<file path="src/rtl/square_mover_pkg.sv">
// Shared geometry, bus layout and state encoding for the square mover.
// Also holds the per-axis step helpers used by the sweep datapath.
package square_mover_pkg;

  localparam int H_ACTIVE    = 640;
  localparam int V_ACTIVE    = 480;
  localparam int SQUARE_SIZE = 30;

  localparam int SLOT_W     = 40;
  localparam int NUM_SLOTS  = 16;
  localparam int PLAYER_OFS = 640;
  localparam int POS_W      = 660;
  localparam int COORD_W    = 10;
  localparam int LFSR_W     = 16;

  localparam logic [9:0] PARK_COORD = 10'd1023;

  localparam int X_OFS    = 0;
  localparam int Y_OFS    = 10;
  localparam int ACT_OFS  = 20;
  localparam int XDIR_OFS = 21;
  localparam int YDIR_OFS = 22;

  typedef enum logic [1:0] {
    IDLE = 2'd0,
    RUN  = 2'd1,
    OVER = 2'd2
  } state_t;

  // Enemy axis step; returns {new_dir, new_coord}. Bounces clamp onto the edge.
  function automatic logic [10:0] enemy_axis(input logic [9:0]  coord,
                                             input logic        dir,
                                             input logic [10:0] lim,
                                             input logic [10:0] spd);
    logic [10:0] c11;
    logic [10:0] sum;
    logic [10:0] diff;
    c11  = {1'b0, coord};
    sum  = c11 + spd;
    diff = c11 - spd;
    if (!dir) begin
      if (sum > lim) return {1'b1, lim[9:0]};
      return {1'b0, sum[9:0]};
    end
    if (c11 < spd) return {1'b0, 10'd0};
    return {1'b1, diff[9:0]};
  endfunction

  function automatic logic [9:0] player_axis(input logic [9:0]  coord,
                                             input logic        dec,
                                             input logic        inc,
                                             input logic [10:0] lim,
                                             input logic [10:0] spd);
    logic [10:0] c11;
    logic [10:0] sum;
    logic [10:0] diff;
    c11  = {1'b0, coord};
    sum  = c11 + spd;
    diff = c11 - spd;
    if (dec && !inc) return (c11 < spd) ? 10'd0 : diff[9:0];
    if (inc && !dec) return (sum > lim) ? lim[9:0] : sum[9:0];
    return coord;
  endfunction

endpackage

</file>
<file path="src/rtl/square_mover_lfsr.sv">
// Free-running 16-bit Fibonacci LFSR (taps 16,14,13,11) used for enemy spawns.
module square_lfsr
  import square_mover_pkg::*;
#(
  parameter logic [15:0] SEED = 16'hACE1
) (
  input  logic              clk,
  input  logic              reset,
  output logic [LFSR_W-1:0] value
);

  always_ff @(posedge clk) begin
    if (reset) begin
      value <= SEED;
    end else begin
      value <= {value[14:0], value[15] ^ value[13] ^ value[12] ^ value[10]};
    end
  end

endmodule

</file>
<file path="src/rtl/square_mover.sv">
// Owns the player and 16 enemy squares; sweeps one slot per clk after each
// refresh tick and publishes the packed position bus for the collision checker.
module square_mover #(
  parameter int          SQUARE_SIZE  = 30,
  parameter int          H_ACTIVE     = 640,
  parameter int          V_ACTIVE     = 480,
  parameter int          ENEMY_SPEED  = 2,
  parameter int          PLAYER_SPEED = 4,
  parameter logic [15:0] LFSR_SEED    = 16'hACE1
) (
  input  logic                                clk,
  input  logic                                reset,
  input  logic                                refresh_tick,
  input  logic                                start,
  input  logic                                btn_left,
  input  logic                                btn_right,
  input  logic                                btn_up,
  input  logic                                btn_down,
  input  logic                                status,
  input  logic [5:0]                          num_squares,
  output logic [square_mover_pkg::POS_W-1:0]  position,
  output logic                                busy,
  output logic                                game_over
);

  import square_mover_pkg::*;

  localparam logic [10:0] X_LIM      = 11'(H_ACTIVE - SQUARE_SIZE);
  localparam logic [10:0] Y_LIM      = 11'(V_ACTIVE - SQUARE_SIZE);
  localparam logic [10:0] E_SPD      = 11'(ENEMY_SPEED);
  localparam logic [10:0] P_SPD      = 11'(PLAYER_SPEED);
  localparam logic [9:0]  PLAYER_X0  = 10'((H_ACTIVE - SQUARE_SIZE) / 2);
  localparam logic [9:0]  PLAYER_Y0  = 10'((V_ACTIVE - SQUARE_SIZE) / 2);
  localparam logic [4:0]  PLAYER_IDX = 5'(NUM_SLOTS);

  state_t state, state_next;

  logic [LFSR_W-1:0]    lfsr;
  logic [9:0]           ex [NUM_SLOTS];
  logic [9:0]           ey [NUM_SLOTS];
  logic [NUM_SLOTS-1:0] eact, exd, eyd;
  logic [9:0]           px, py;
  logic [4:0]           idx;
  logic [3:0]           btn_q;

  logic       collide, sweep_launch, layout_restore;
  logic [3:0] slot;
  logic [4:0] active_limit;
  logic [9:0] nx, ny;
  logic       nxd, nyd, nact;

  square_lfsr #(.SEED(LFSR_SEED)) u_lfsr (
    .clk   (clk),
    .reset (reset),
    .value (lfsr)
  );

  assign collide        = (state == RUN) && refresh_tick && !status;
  assign sweep_launch   = (state == RUN) && refresh_tick && status && !busy;
  assign layout_restore = (state == OVER) && start;
  assign game_over      = (state == OVER);

  always_ff @(posedge clk) begin
    if (reset) begin
      state <= IDLE;
    end else begin
      state <= state_next;
    end
  end

  always_comb begin
    state_next = state;
    unique case (state)
      IDLE:    if (start) state_next = RUN;
      RUN:     if (collide) state_next = OVER;
      OVER:    if (start) state_next = IDLE;
      default: state_next = IDLE;
    endcase
  end

  // Next value of the enemy slot addressed by the sweep index.
  always_comb begin
    slot         = idx[3:0];
    active_limit = (num_squares > 6'd16) ? 5'd16 : num_squares[4:0];
    nx   = ex[slot];
    ny   = ey[slot];
    nxd  = exd[slot];
    nyd  = eyd[slot];
    nact = eact[slot];
    if (eact[slot]) begin
      {nxd, nx} = enemy_axis(ex[slot], exd[slot], X_LIM, E_SPD);
      {nyd, ny} = enemy_axis(ey[slot], eyd[slot], Y_LIM, E_SPD);
    end else if ({1'b0, slot} < active_limit) begin
      nx   = {1'b0, lfsr[8:0]};
      ny   = {2'b0, lfsr[15:8]};
      nxd  = lfsr[3];
      nyd  = lfsr[6];
      nact = 1'b1;
    end
  end

  always_ff @(posedge clk) begin
    if (reset || layout_restore) begin
      for (int i = 0; i < NUM_SLOTS; i++) begin
        ex[i] <= PARK_COORD;
        ey[i] <= PARK_COORD;
      end
      eact  <= '0;
      exd   <= '0;
      eyd   <= '0;
      px    <= PLAYER_X0;
      py    <= PLAYER_Y0;
      busy  <= 1'b0;
      idx   <= '0;
      btn_q <= '0;
    end else if (collide) begin
      busy <= 1'b0;
    end else if (sweep_launch) begin
      busy  <= 1'b1;
      idx   <= '0;
      btn_q <= {btn_left, btn_right, btn_up, btn_down};
    end else if (busy) begin
      if (idx == PLAYER_IDX) begin
        px   <= player_axis(px, btn_q[3], btn_q[2], X_LIM, P_SPD);
        py   <= player_axis(py, btn_q[1], btn_q[0], Y_LIM, P_SPD);
        busy <= 1'b0;
      end else begin
        ex[slot]   <= nx;
        ey[slot]   <= ny;
        exd[slot]  <= nxd;
        eyd[slot]  <= nyd;
        eact[slot] <= nact;
      end
      idx <= idx + 5'd1;
    end
  end

  always_comb begin
    position = '0;
    for (int i = 0; i < NUM_SLOTS; i++) begin
      position[i*SLOT_W + X_OFS +: COORD_W] = ex[i];
      position[i*SLOT_W + Y_OFS +: COORD_W] = ey[i];
      position[i*SLOT_W + ACT_OFS]          = eact[i];
      position[i*SLOT_W + XDIR_OFS]         = exd[i];
      position[i*SLOT_W + YDIR_OFS]         = eyd[i];
    end
    position[PLAYER_OFS +: COORD_W]           = px;
    position[PLAYER_OFS + COORD_W +: COORD_W] = py;
  end

endmodule

</file>
<file path="config.mk">
export PLATFORM = ihp-sg13g2
export DESIGN_NAME = square_mover
export DESIGN_NICKNAME = d
export VERILOG_FILES = /design/src/rtl/square_mover_pkg.sv /design/src/rtl/square_mover_lfsr.sv /design/src/rtl/square_mover.sv
export SDC_FILE = /design/constraint.sdc
export NUM_CORES = 1
export LEC_CHECK = 0
export BUFFER_PORTS_ARGS = -buffer_cell sg13g2_buf_2
export CAP_MARGIN = 25
export CORE_MARGIN = 24
export CORE_UTILIZATION = 58
export DETAILED_ROUTE_END_ITERATION = 10
export GPL_TIMING_DRIVEN = 0
export PLACE_DENSITY = 0.88
export SLEW_MARGIN = 20
export SYNTH_ARGS = -nofsm -noshare
export SYNTH_HDL_FRONTEND = slang
export SYNTH_SLANG_ARGS = --single-unit
</file>
<file path="constraint.sdc">
create_clock -name clk -period 4 [get_ports clk]
set_clock_uncertainty 0.15 [all_clocks]
set_input_delay 0.8 -clock clk [delete_from_list [all_inputs] [get_ports clk]]
set_output_delay 0.8 -clock clk [all_outputs]
set_load 0.02 [all_outputs]
</file>
==> results.md, run 1 <==
- The flow ran to the end, and the final reports show no timing, DRC or antenna violations.
- The biggest area contributor in the post-synthesis netlist is dfrbpq_1.
- The number of nets with antenna violations after routing is 0.
- The switching share of power is 19.9%.
- The via count of the first global-routing pass was 22300.
- The average via count per standard cell is 6.53.
- The routability congestion estimate from global placement is 0.629.
- The static leakage power is 1.39 uW.
- Dividing the detail-routed wire length by the instance count gives 43.0 um.
- The max-fanout violation count was 0.
- Traced cell by cell, the critical path runs through buf_4, buf_8, buf_1, buf_8, buf_2, buf_8, buf_1, mux4_1, buf_2, nor2_2, nand2_1, or2_1, buf_4, nand3_1, nand2_1, nor3_1, buf_2, buf_4, buf_1, a22oi_1.
- Setup violations remaining at the end of the flow were counted as 0.
- The total core area is 69400 sq um.
- For this design the top-level I/O count stands at 677.
- Timing would allow up to 257 MHz.
- Cells with a size suffix above 1 make up 15.9% of the layout.
- The clock share of power is 36.2%.
- The most common cell after layout, fill and taps aside is buf_1.
- The average instance in the mapped netlist occupies 17.1 sq um.
- From bottom edge to top edge, the die measures 314 um.
- The global-route wire length before repair is 214 mm.
- The arrival time at the worst endpoint is 3950 ps.
- In this design, the stage delay of the slowest critical-path cell is 380 ps.
- The type of element launching the critical path is a register.
- The synthesized netlist occupies a cell area of 41100 sq um.
- The accumulated negative setup slack is 0 ps.
- The detailed router's first-iteration violation count is 3081.
- In this run the worst hold path is classified as register to register.
- The post-synthesis sequential element count is 420.
- In this run the tightest slew margin relative to its limit is 76.6%.
- Counting distinct cell types in the post-synthesis netlist gives 38.
- The area growth from synthesis to layout is 30.5%.
- Setup repair after global routing left no endpoint under its margin.
- Sequential elements use 50.1% of the synthesized area.
- The final HPWL from detailed placement is 126 mm.
- The clock slew seen by the registers of the worst setup and hold paths is 30 ps.
- The number of antenna diodes is 0.
- The die width is 314 um.
- The clock net sink count is 420.
- Internal power comes to 7690 uW.
- Dividing the final minimum period by the clock period gives 97.2%.
- After layout, the design draws a total of 9600 uW.
- The count of buffers from port buffering is 404.
- Summed over its instances, the top area cell type makes up 50.1% of the synthesized netlist area.
- For the pin with the worst max-slew slack, the measured transition is 586 ps.
- Leaving out fill and tap cells, the most frequent cells in the layout are buf_1 (568), buf_2 (451), dfrbpq_1 (420), tiehi (420), a22oi_1 (362).
- The number of cells produced by synthesis is 2403.
- In this run the clock root is driven by a buf_8.
- Hold repair after CTS inserted 0 buffers.
- TritonCTS built the clock tree.
- Entering global routing, the biggest net connects 9 pins.
- For this run, the post-layout net count is 3729.
- The most frequently used flop master after synthesis is dfrbpq_1.
- Per report_power, the sequential group accounts for 54.7% of the total.
- The die covers 98800 sq um.
- The detailed-route wire length is 160 mm.
- The first detailed-routing pass ran for 5 iterations.
- In this run the power density over the cells is 179 nW/um^2.
- The number of antenna violations at the first check in global routing came to 0.
- The routed via count is 24300.
- Buffers inserted during clock tree synthesis total 62.
- The tool flagged a number of max-cap violations equal to 0.
- At the later pin of the worst-skew pair, clock insertion delay measures 360 ps.
- The global route total overflow is 0.
- Of all nets on the critical path, the largest fanout is 8.
- The worst hold slack is 123 ps.
- Once the floorplan was initialized, standard cells occupied 59.3% of the core.
- The worst setup path is captured at a register.
- The flow inserted 0 tap cells.
- For this run, the number of Yosys warnings is 1.
- The combinational share of power is 9.1%.
- The final-report max-slew violation count is 0.
- The worst setup path is of the register to register kind.
- The initialized floorplan defines 69 standard-cell rows.
- In the routed design, unresolved DRC markers number 0.
- The net switching power of the design is 1910 uW.
- The shortest clock period the worst path allows after layout is 3890 ps.
- In this run the deepest clock path goes through 3 buffers.
- The critical-path cell with the highest stage delay is buf_1.
- The required time reported for the critical path endpoint is 4060 ps.
- The worst ir drop on vdd is 0.00561 V.
- The number of failing hold endpoints at the final stage was 0.
- After synthesis, the cell types taking the most area are dfrbpq_1 (50%), a22oi_1 (9.6%), mux4_1 (9.2%).
- The H-tree generated during clock tree synthesis spans 3 levels.
- Global routing used 20.3% of the available tracks across all layers.
==> cell usage after synthesis, drive strengths merged (5+ instances only) <==
cell type and instances:
mux4 99, nor3 48, dfrbpq 420, a221oi 16
nand4 16, and2 22, or3 5, nand2 91
buf 524, or2 14, o21ai 102, mux2 20
nor2 87, nand2b 24, a21o 23, nor4 14
nand3 52, a22oi 362, inv 336, nand3b 7
a21oi 72, and3 7, nor2b 29
==> per-layer routing <==
metal | GRT usage [%] | vias up | wire (um)
Metal1 | - | 10400 | -
Metal2 | 45.1 | 11200 | 65200
Metal3 | 30.3 | 2439 | 65800
Metal4 | 6.66 | 235 | 25200
Metal5 | 1.22 | - | 3700
==> metrics by stage <==
| step | area [sq um] | cells | utilization [%] | setup WS [ps] |
|---|---|---|---|---|
| floorplan | 46100 | 3093 | - | 1620 |
| global placement | 49800 | 3497 | 71.8 | 1070 |
| detailed placement | 50900 | 3650 | 73.4 | 80.0 |
| CTS | 53700 | 3716 | 77.4 | 23.1 |
| global route | 53700 | 3716 | 77.4 | 51.1 |
| finish | 53700 | 3716 | 77.4 | 114 |
==> area by class of cell <==
class,instances,area [sq um]
Buffer,524,4710
Sequential cell,420,20600
Clock inverter,1,10.9
Timing Repair Buffer,557,4780
Tie cell,692,5020
Fill cell,2692,15700
Clock buffer,65,2750
Multi-Input combinational cell,1121,14000
Inverter,336,1830
==> cells by family after synthesis <==
family	synth area share, %
buffers and inverters	15.9
AO/OA/AOI/OAI	14.7
flip-flops	50.1
AND/OR/NAND/NOR	9.02
multiplexers	10.1
XOR/XNOR	0.247
other	0.0353
==> power by group through the flow <==
stage               combinational (uW)  sequential (uW)  clock, uW
finish                             874             5260       3470
global route                       910             5260       3570
CTS                                794             5260       3410
detailed placement                 786             5300          0
global placement                   729             5290          0
floorplan                          545             5300          0
==> timing repair <==
action	in CTS	in global routing
resized for setup	1	4
setup endpoints to repair	8	130
cloned	0	0
setup buffers	0	0
==> worst paths after layout <==
check                  start              end  slack (ps)  cells past startpoint
max                 register        ex[12][4]         110                     20
min          u_lfsr.value[7]  u_lfsr.value[8]         120                      1
max reg2reg         register        ex[12][4]         110                     20
min reg2reg  u_lfsr.value[7]  u_lfsr.value[8]         120                      1
==> state kept, by name, indices dropped and copies added (netlist names), named ones only <==
| register | cells |
|---|---|
| ex | 160 |
| exd | 16 |
| state | 2 |
| eyd | 16 |
| py | 10 |
| idx | 5 |
| ey | 160 |
| btn_q | 4 |
| px | 10 |
| eact | 16 |
| busy | 1 |
| u_lfsr.value | 16 |
==> worst max-delay path: cells and delay by family, from the launching register on <==
family	cells	cell delay (ps)
DFF	1	180
muxes	1	240
AOI/OAI and AO/OA	1	130
and+or+nand+nor	6	750
buffers and inverters	12	2290
Power figures use the tool's default switching activity.
==> run 2, diff against run 1 <==
- CORE_ASPECT_RATIO: unset -> 1.75
- CTS_BUF_LIST: unset -> sg13g2_buf_16
==> run 2 against run 1 <==
Core utilization is 0.37 points lower. First-iteration DRC count is 12% higher. Clock power is 6.3% higher. Hold slack better by 4.9 ps. Sequential share of layout area is 0.14 points lower. Critical path type unchanged.
==> results.md, run 2 (synthesis gave the netlist of run 1 again) <==
- The total core area is 69900 sq um (was 69400 sq um).
- The arrival time at the worst endpoint is 3890 ps (was 3950 ps).
- The detailed-route wire length came to 156 mm (was 160 mm).
- The global-route wire length before repair is 210 mm (was 214 mm).
- The launch point of the worst hold path was u_lfsr.value[7] (unchanged).
- CP Cell Sequence: buf_4, buf_8, buf_1, buf_8, buf_1, buf_8, buf_1, and3_1, o21ai_1, a221oi_1, buf_2, buf_1, a21o_1, a221oi_1, o21ai_1, buf_4, buf_4, buf_1, a22oi_1 (was buf_4, buf_8, buf_1, buf_8, buf_2, buf_8, buf_1, mux4_1, buf_2, nor2_2, nand2_1, or2_1, buf_4, nand3_1, nand2_1, nor3_1, buf_2, buf_4, buf_1, a22oi_1).
- Result of the run: finished clean (unchanged).
- The largest net degree at the start of global routing was 9 (unchanged).
- The shortest clock period the worst path allows after layout was 3910 ps (was 3890 ps).
- The type of the setup path with the least slack is register to register (unchanged).
- The internal reg-to-reg setup slack came to 90 ps (was 110 ps).
- The number of nets with antenna violations after routing is 0 (unchanged).
- The via count of the first global-routing pass is 22000 (was 22300).
- The number of primary I/O pins is 677 (unchanged).
- The global route total overflow came to 0 (unchanged).
- The static leakage power came to 1.43 uW (was 1.39 uW).
- The count of buffers from port buffering is 404 (unchanged).
- The clock net sink count is 420 (unchanged).
- The number of antenna diodes is 0 (unchanged).
- The number of setup buffers added after CTS was 0 (unchanged).
- The H-tree level count came to 3 (unchanged).
- The largest incremental delay on the critical path is 370 ps (was 380 ps).
- Biggest registers after layout: ex x160, ey x160 (unchanged).
- The CTS tree is done (unchanged).
- The die width is 249 um (was 314 um).
- Commonest cells after routing, fill and taps aside: buf_1 (569), buf_2 (450), dfrbpq_1 (420), tiehi (420), a22oi_1 (362) (was buf_1 (568), buf_2 (451), dfrbpq_1 (420), tiehi (420), a22oi_1 (362)).
- The endpoint type of the worst setup path is a register (unchanged).
- The placed standard-cell area came to 50900 sq um (unchanged).
- The slew at the pin with the worst max-slew slack is 670 ps (was 586 ps).
- The cell area after layout is 53900 sq um (was 53700 sq um).
- The area growth from synthesis to layout was 31.0% (was 30.5%).
- The average via count per standard cell came to 6.57 (was 6.53).
- The total power divided by cell area is 182 nW/um^2 (was 179 nW/um^2).
- The routed via count came to 24400 (was 24300).
- The row count was 92 (was 69).
- The max-fanout violation count came to 0 (unchanged).
- The number of antenna violations at the first check in global routing is 0 (unchanged).
- The first-pass iteration count of the detailed router was 8 (was 5).
- The required time reported for the critical path endpoint is 3980 ps (was 4060 ps).
- The total global routing track utilization is 19.8% (was 20.3%).
- The effective utilization at floorplan is 58.8% (was 59.3%).
- The number of endpoints failing setup at the final stage was 0 (unchanged).
- The die outline height is 400 um (was 314 um).
- The accumulated negative setup slack is 0 ps (unchanged).
- The total CTS buffers is 62 (unchanged).
- The part of the cycle the worst path needs is 97.7% (was 97.2%).
- The worst ir drop on vdd is 0.00463 V (was 0.00561 V).
- The final HPWL from detailed placement is 121 mm (was 126 mm).
- The largest fanout of any net on the critical path is 8 (unchanged).
- The critical-path cell with the highest stage delay is buf_1 (unchanged).
- The path type of the worst min-delay path is register to register (unchanged).
- The number of maximum-capacitance constraint violations came to 0 (unchanged).
- The final-report max-slew violation count was 0 (unchanged).
- The final net count is 3729 (unchanged).
- The number of well-tap cells placed is 0 (unchanged).
- The most prevalent standard cell on the critical path is buf_1.
- The insertion delay to the later sink of the worst-skew pair is 300 ps (was 360 ps).
- The die footprint is 99800 sq um (was 98800 sq um).
- The buffer type at the clock tree root is buf_16 (was buf_8).
- The headroom to the max-slew limit was 73.3% (was 76.6%).
- The number of remaining DRC errors is 0 (unchanged).
- The clock slew seen by the registers of the worst setup and hold paths is 30 ps (about the same).
- The fraction of final layout cells sized beyond drive strength 1 is 15.9% (about the same).
- The number of buffers inserted for hold repair after clock tree synthesis came to 0 (unchanged).
- The mean routed wirelength per cell was 42.0 um (was 43.0 um).
- The number of failing hold endpoints at the final stage came to 0 (unchanged).
- The detailed router's first-iteration violation count is 3448 (was 3081).
- The most common cell after layout, fill and taps aside is buf_1 (unchanged).
- The clock tree buffer depth is 3 (unchanged).
- The type of element launching the critical path is a register (unchanged).
- The peak clock frequency supported by timing is 256 MHz (was 257 MHz).
- Unrepaired setup endpoints after global routing: no (unchanged).
- The routability congestion estimate from global placement is 0.686 (was 0.629).
## run 2: path summary, 6_finish.rpt
path | to | depth (start not counted)
setup / recovery | ex[2][8] | 19
hold / removal | u_lfsr.value[8] | 1
setup reg to reg | ex[2][8] | 19
hold reg to reg | u_lfsr.value[8] | 1
## run 2: power by group
| part | internal, uW | switching, uW | total (uW) |
|---|---|---|---|
| clock | 2360 | 1320 | 3690 |
| sequential | 5240 | 15.4 | 5260 |
| combinational | 264 | 600 | 864 |
| total | 7870 | 1940 | 9810 |
## run 2: cell type report
cell class              instances  area (sq um)
clock buffers                  65          2950
repair buffers                557          4780
flip-flops and latches        420         20600
tie cells                     692          5020
multi-input cells            1121         14000
inverters                     336          1830
plain buffers                 524          4710
clock inverters                 1          10.9
fillers                      2649         16100
## run 2: what timing repair did
action / 4_1_cts / 5_1_grt
endpoints found under the hold margin: 0 / 0
setup endpoints to repair: 0 / 100
resized for setup: 0 / 4
## run 2: worst max-delay path: cells and delay by family, from the launching register on
| kind | cells | cell delay (ps) |
|---|---|---|
| simple gates | 1 | 200 |
| compound gates | 6 | 920 |
| buf+inv | 12 | 2320 |
| flops | 1 | 170 |
## run 2: layer usage
layer	routed length, um	part of all wire, %	vias to the layer above	track usage, %
Metal5	1500	0.96	-	0.132
Metal4	26400	17	208	6.68
Metal3	65300	42	2595	29.1
Metal2	62900	40	11200	45.4
Metal1	-	-	10400	-
## run 2: stage by stage
step / cells / total power [uW] / utilization [%] / worst slack [ps] / hold WS, ps
3_5_place_dp: 3650 / 6070 / 72.8 / 81.7 / 116
3_3_place_gp: 3497 / 6020 / 71.2 / 1120 / 108
5_1_grt: 3716 / 9940 / 77.0 / 45.8 / 143
6_report: 3716 / 9810 / 77.0 / 93.9 / 127
2_1_floorplan: 3093 / 5850 / - / 1620 / 95.3
4_1_cts: 3716 / 9680 / 77.0 / 29.9 / 127
==> run 3, diff against run 2 <==
- RECOVER_POWER: unset -> 50
==> run 3 against run 2 <==
Sequential cell count unchanged. Global-route usage unchanged. Setup slack improved by 14 ps. Register-to-register slack about the same. Via count decreased by 0.91%. Final cell count unchanged.
==> results.md, run 3 (synthesis gave the netlist of run 1 again) <==
- The number of well-tap cells placed is 0 (unchanged).
- The static leakage power is 1.42 uW (was 1.43 uW).
- The peak clock frequency supported by timing is 257 MHz (was 256 MHz).
- The final HPWL from detailed placement is 121 mm (unchanged).
- The detailed-route wire length is 156 mm (about the same).
- The part of the cycle the worst path needs was 97.3% (was 97.7%).
- The first-pass iteration count of the detailed router is 5 (was 8).
- The total CTS buffers is 62 (unchanged).
- The type of element launching the critical path was a register (unchanged).
- The final net count is 3729 (unchanged).
- The detailed router's first-iteration violation count came to 3386 (was 3448).
- The largest fanout of any net on the critical path is 8 (unchanged).
- The headroom to the max-slew limit was 72.5% (was 73.3%).
- The arrival time at the worst endpoint came to 3880 ps (was 3890 ps).
- The endpoint type of the worst setup path is a register (unchanged).
- The number of nets with antenna violations after routing is 0 (unchanged).
- The count of buffers from port buffering is 404 (unchanged).
- The number of antenna diodes is 0 (unchanged).
- The shortest clock period the worst path allows after layout is 3890 ps (was 3910 ps).
- The largest net degree at the start of global routing is 9 (unchanged).
- The slew at the pin with the worst max-slew slack is 690 ps (was 670 ps).
- The fraction of final layout cells sized beyond drive strength 1 is 5.38% (was 15.9%).
- The die footprint is 99800 sq um (unchanged).
- The global route total overflow is 0 (unchanged).
- The die outline height is 400 um (unchanged).
- The clock slew seen by the registers of the worst setup and hold paths came to 30 ps (about the same).
- The launch point of the worst hold path is state[1] (was u_lfsr.value[7]).
- The placed standard-cell area came to 50900 sq um (unchanged).
- The accumulated negative setup slack is 0 ps (unchanged).
- The number of antenna violations at the first check in global routing is 0 (unchanged).
- The insertion delay to the later sink of the worst-skew pair is 300 ps (about the same).
- The global-route wire length before repair came to 210 mm (unchanged).
- The routed via count is 24200 (was 24400).
- Commonest cells after routing, fill and taps aside: buf_1 (959), dfrbpq_1 (420), tiehi (420) (was buf_1 (569), buf_2 (450), dfrbpq_1 (420), tiehi (420), a22oi_1 (362)).
- The max-fanout violation count is 0 (unchanged).
- The via count of the first global-routing pass came to 22000 (unchanged).
- The number of failing hold endpoints at the final stage is 0 (unchanged).
- The area growth from synthesis to layout is 29.3% (was 31.0%).
- The clock net sink count was 420 (unchanged).
- The number of maximum-capacitance constraint violations is 0 (unchanged).
- The average via count per standard cell came to 6.51 (was 6.57).
- The H-tree level count is 3 (unchanged).
- Biggest registers after layout: ex x160, ey x160 (unchanged).
- The number of endpoints failing setup at the final stage is 0 (unchanged).
- The required time reported for the critical path endpoint was 3990 ps (was 3980 ps).
- The type of the setup path with the least slack was register to register (unchanged).
- The number of remaining DRC errors came to 0 (unchanged).
- The total core area was 69900 sq um (unchanged).
- The number of cells traversed by the worst hold path is 1 (unchanged).
- The cell area after layout came to 53200 sq um (was 53900 sq um).
- The routability congestion estimate from global placement is 0.686 (unchanged).
- The buffer type at the clock tree root is buf_16 (unchanged).
- The number of primary I/O pins came to 677 (unchanged).
- The total power divided by cell area came to 184 nW/um^2 (was 182 nW/um^2).
- Unrepaired setup endpoints after global routing: no (unchanged).
- The final-report max-slew violation count is 0 (unchanged).
- The number of setup buffers added after CTS came to 0 (unchanged).
- The die width was 249 um (unchanged).
- The row count is 92 (unchanged).
- The mean routed wirelength per cell is 41.9 um (was 42.0 um).
- The path type of the worst min-delay path is register to register (unchanged).
- The post-route total power is 9810 uW (about the same).
- The total global routing track utilization was 19.8% (unchanged).
- Result of the run: finished clean (unchanged).
- The final core area utilization is 76.0% (was 77.0%).
- The quantity of gates resized following cts is 0 (unchanged).
- The worst ir drop on vdd is 0.00460 V (was 0.00463 V).
- The cell count of the worst reg-to-reg path was 19 (unchanged).
- The effective utilization at floorplan was 58.8% (unchanged).
- The number of buffers inserted for hold repair after clock tree synthesis is 0 (unchanged).
- The clock tree buffer depth is 3 (unchanged).
- The most common cell after layout, fill and taps aside was buf_1 (unchanged).
- The CTS tree is done (unchanged).
## run 3: cell types whose count changed in the layout (fill, tap and decap cells not counted)
cell / delta
buf_2: -390
buf_1: +390
## run 3: area by class of cell
type	count	area, sq um
clock inverters	1	10.9
repair buffers	557	4080
flip-flops and latches	420	20600
clock buffers	65	2950
fillers	2914	16800
inverters	336	1830
plain buffers	524	4710
tie cells	692	5020
multi-input cells	1121	14000
## run 3: worst max-delay path: stages, from the launching register on
cell	delay [ps]
dfrbpq_1	170
buf_4	100
buf_8	90
buf_1	370
buf_8	190
buf_1	330
buf_8	180
buf_1	240
and3_1	200
o21ai_1	100
a221oi_1	280
buf_2	160
buf_1	180
a21o_1	150
a221oi_1	70
o21ai_1	140
buf_4	160
buf_4	110
buf_1	220
a22oi_1	170
## run 3: per-stage QoR
stage               setup WS [ps]  hold slack [ps]  cells
floorplan                    1620             95.3   3093
global placement             1120              108   3497
detailed placement           81.7              116   3650
CTS                          29.9              127   3716
global route                 45.8              143   3716
finish                        108              129   3716
## run 3: worst paths after layout
kind,to,slack [ps]
min reg2reg,state[0],130
min,state[0],130
max reg2reg,ex[2][8],110
max,ex[2][8],110
## run 3: per-layer routing
metal	global-route usage [%]	wire (um)	vias up
Metal1	-	-	10400
Metal2	45.4	62400	11100
Metal3	29.1	65400	2524
Metal4	6.68	26500	186
Metal5	0.132	1290	-
## run 3: power breakdown
| group | internal, uW | switching, uW |
|---|---|---|
| Clock | 2360 | 1320 |
| Sequential | 5250 | 15.2 |
| Combinational | 261 | 600 |
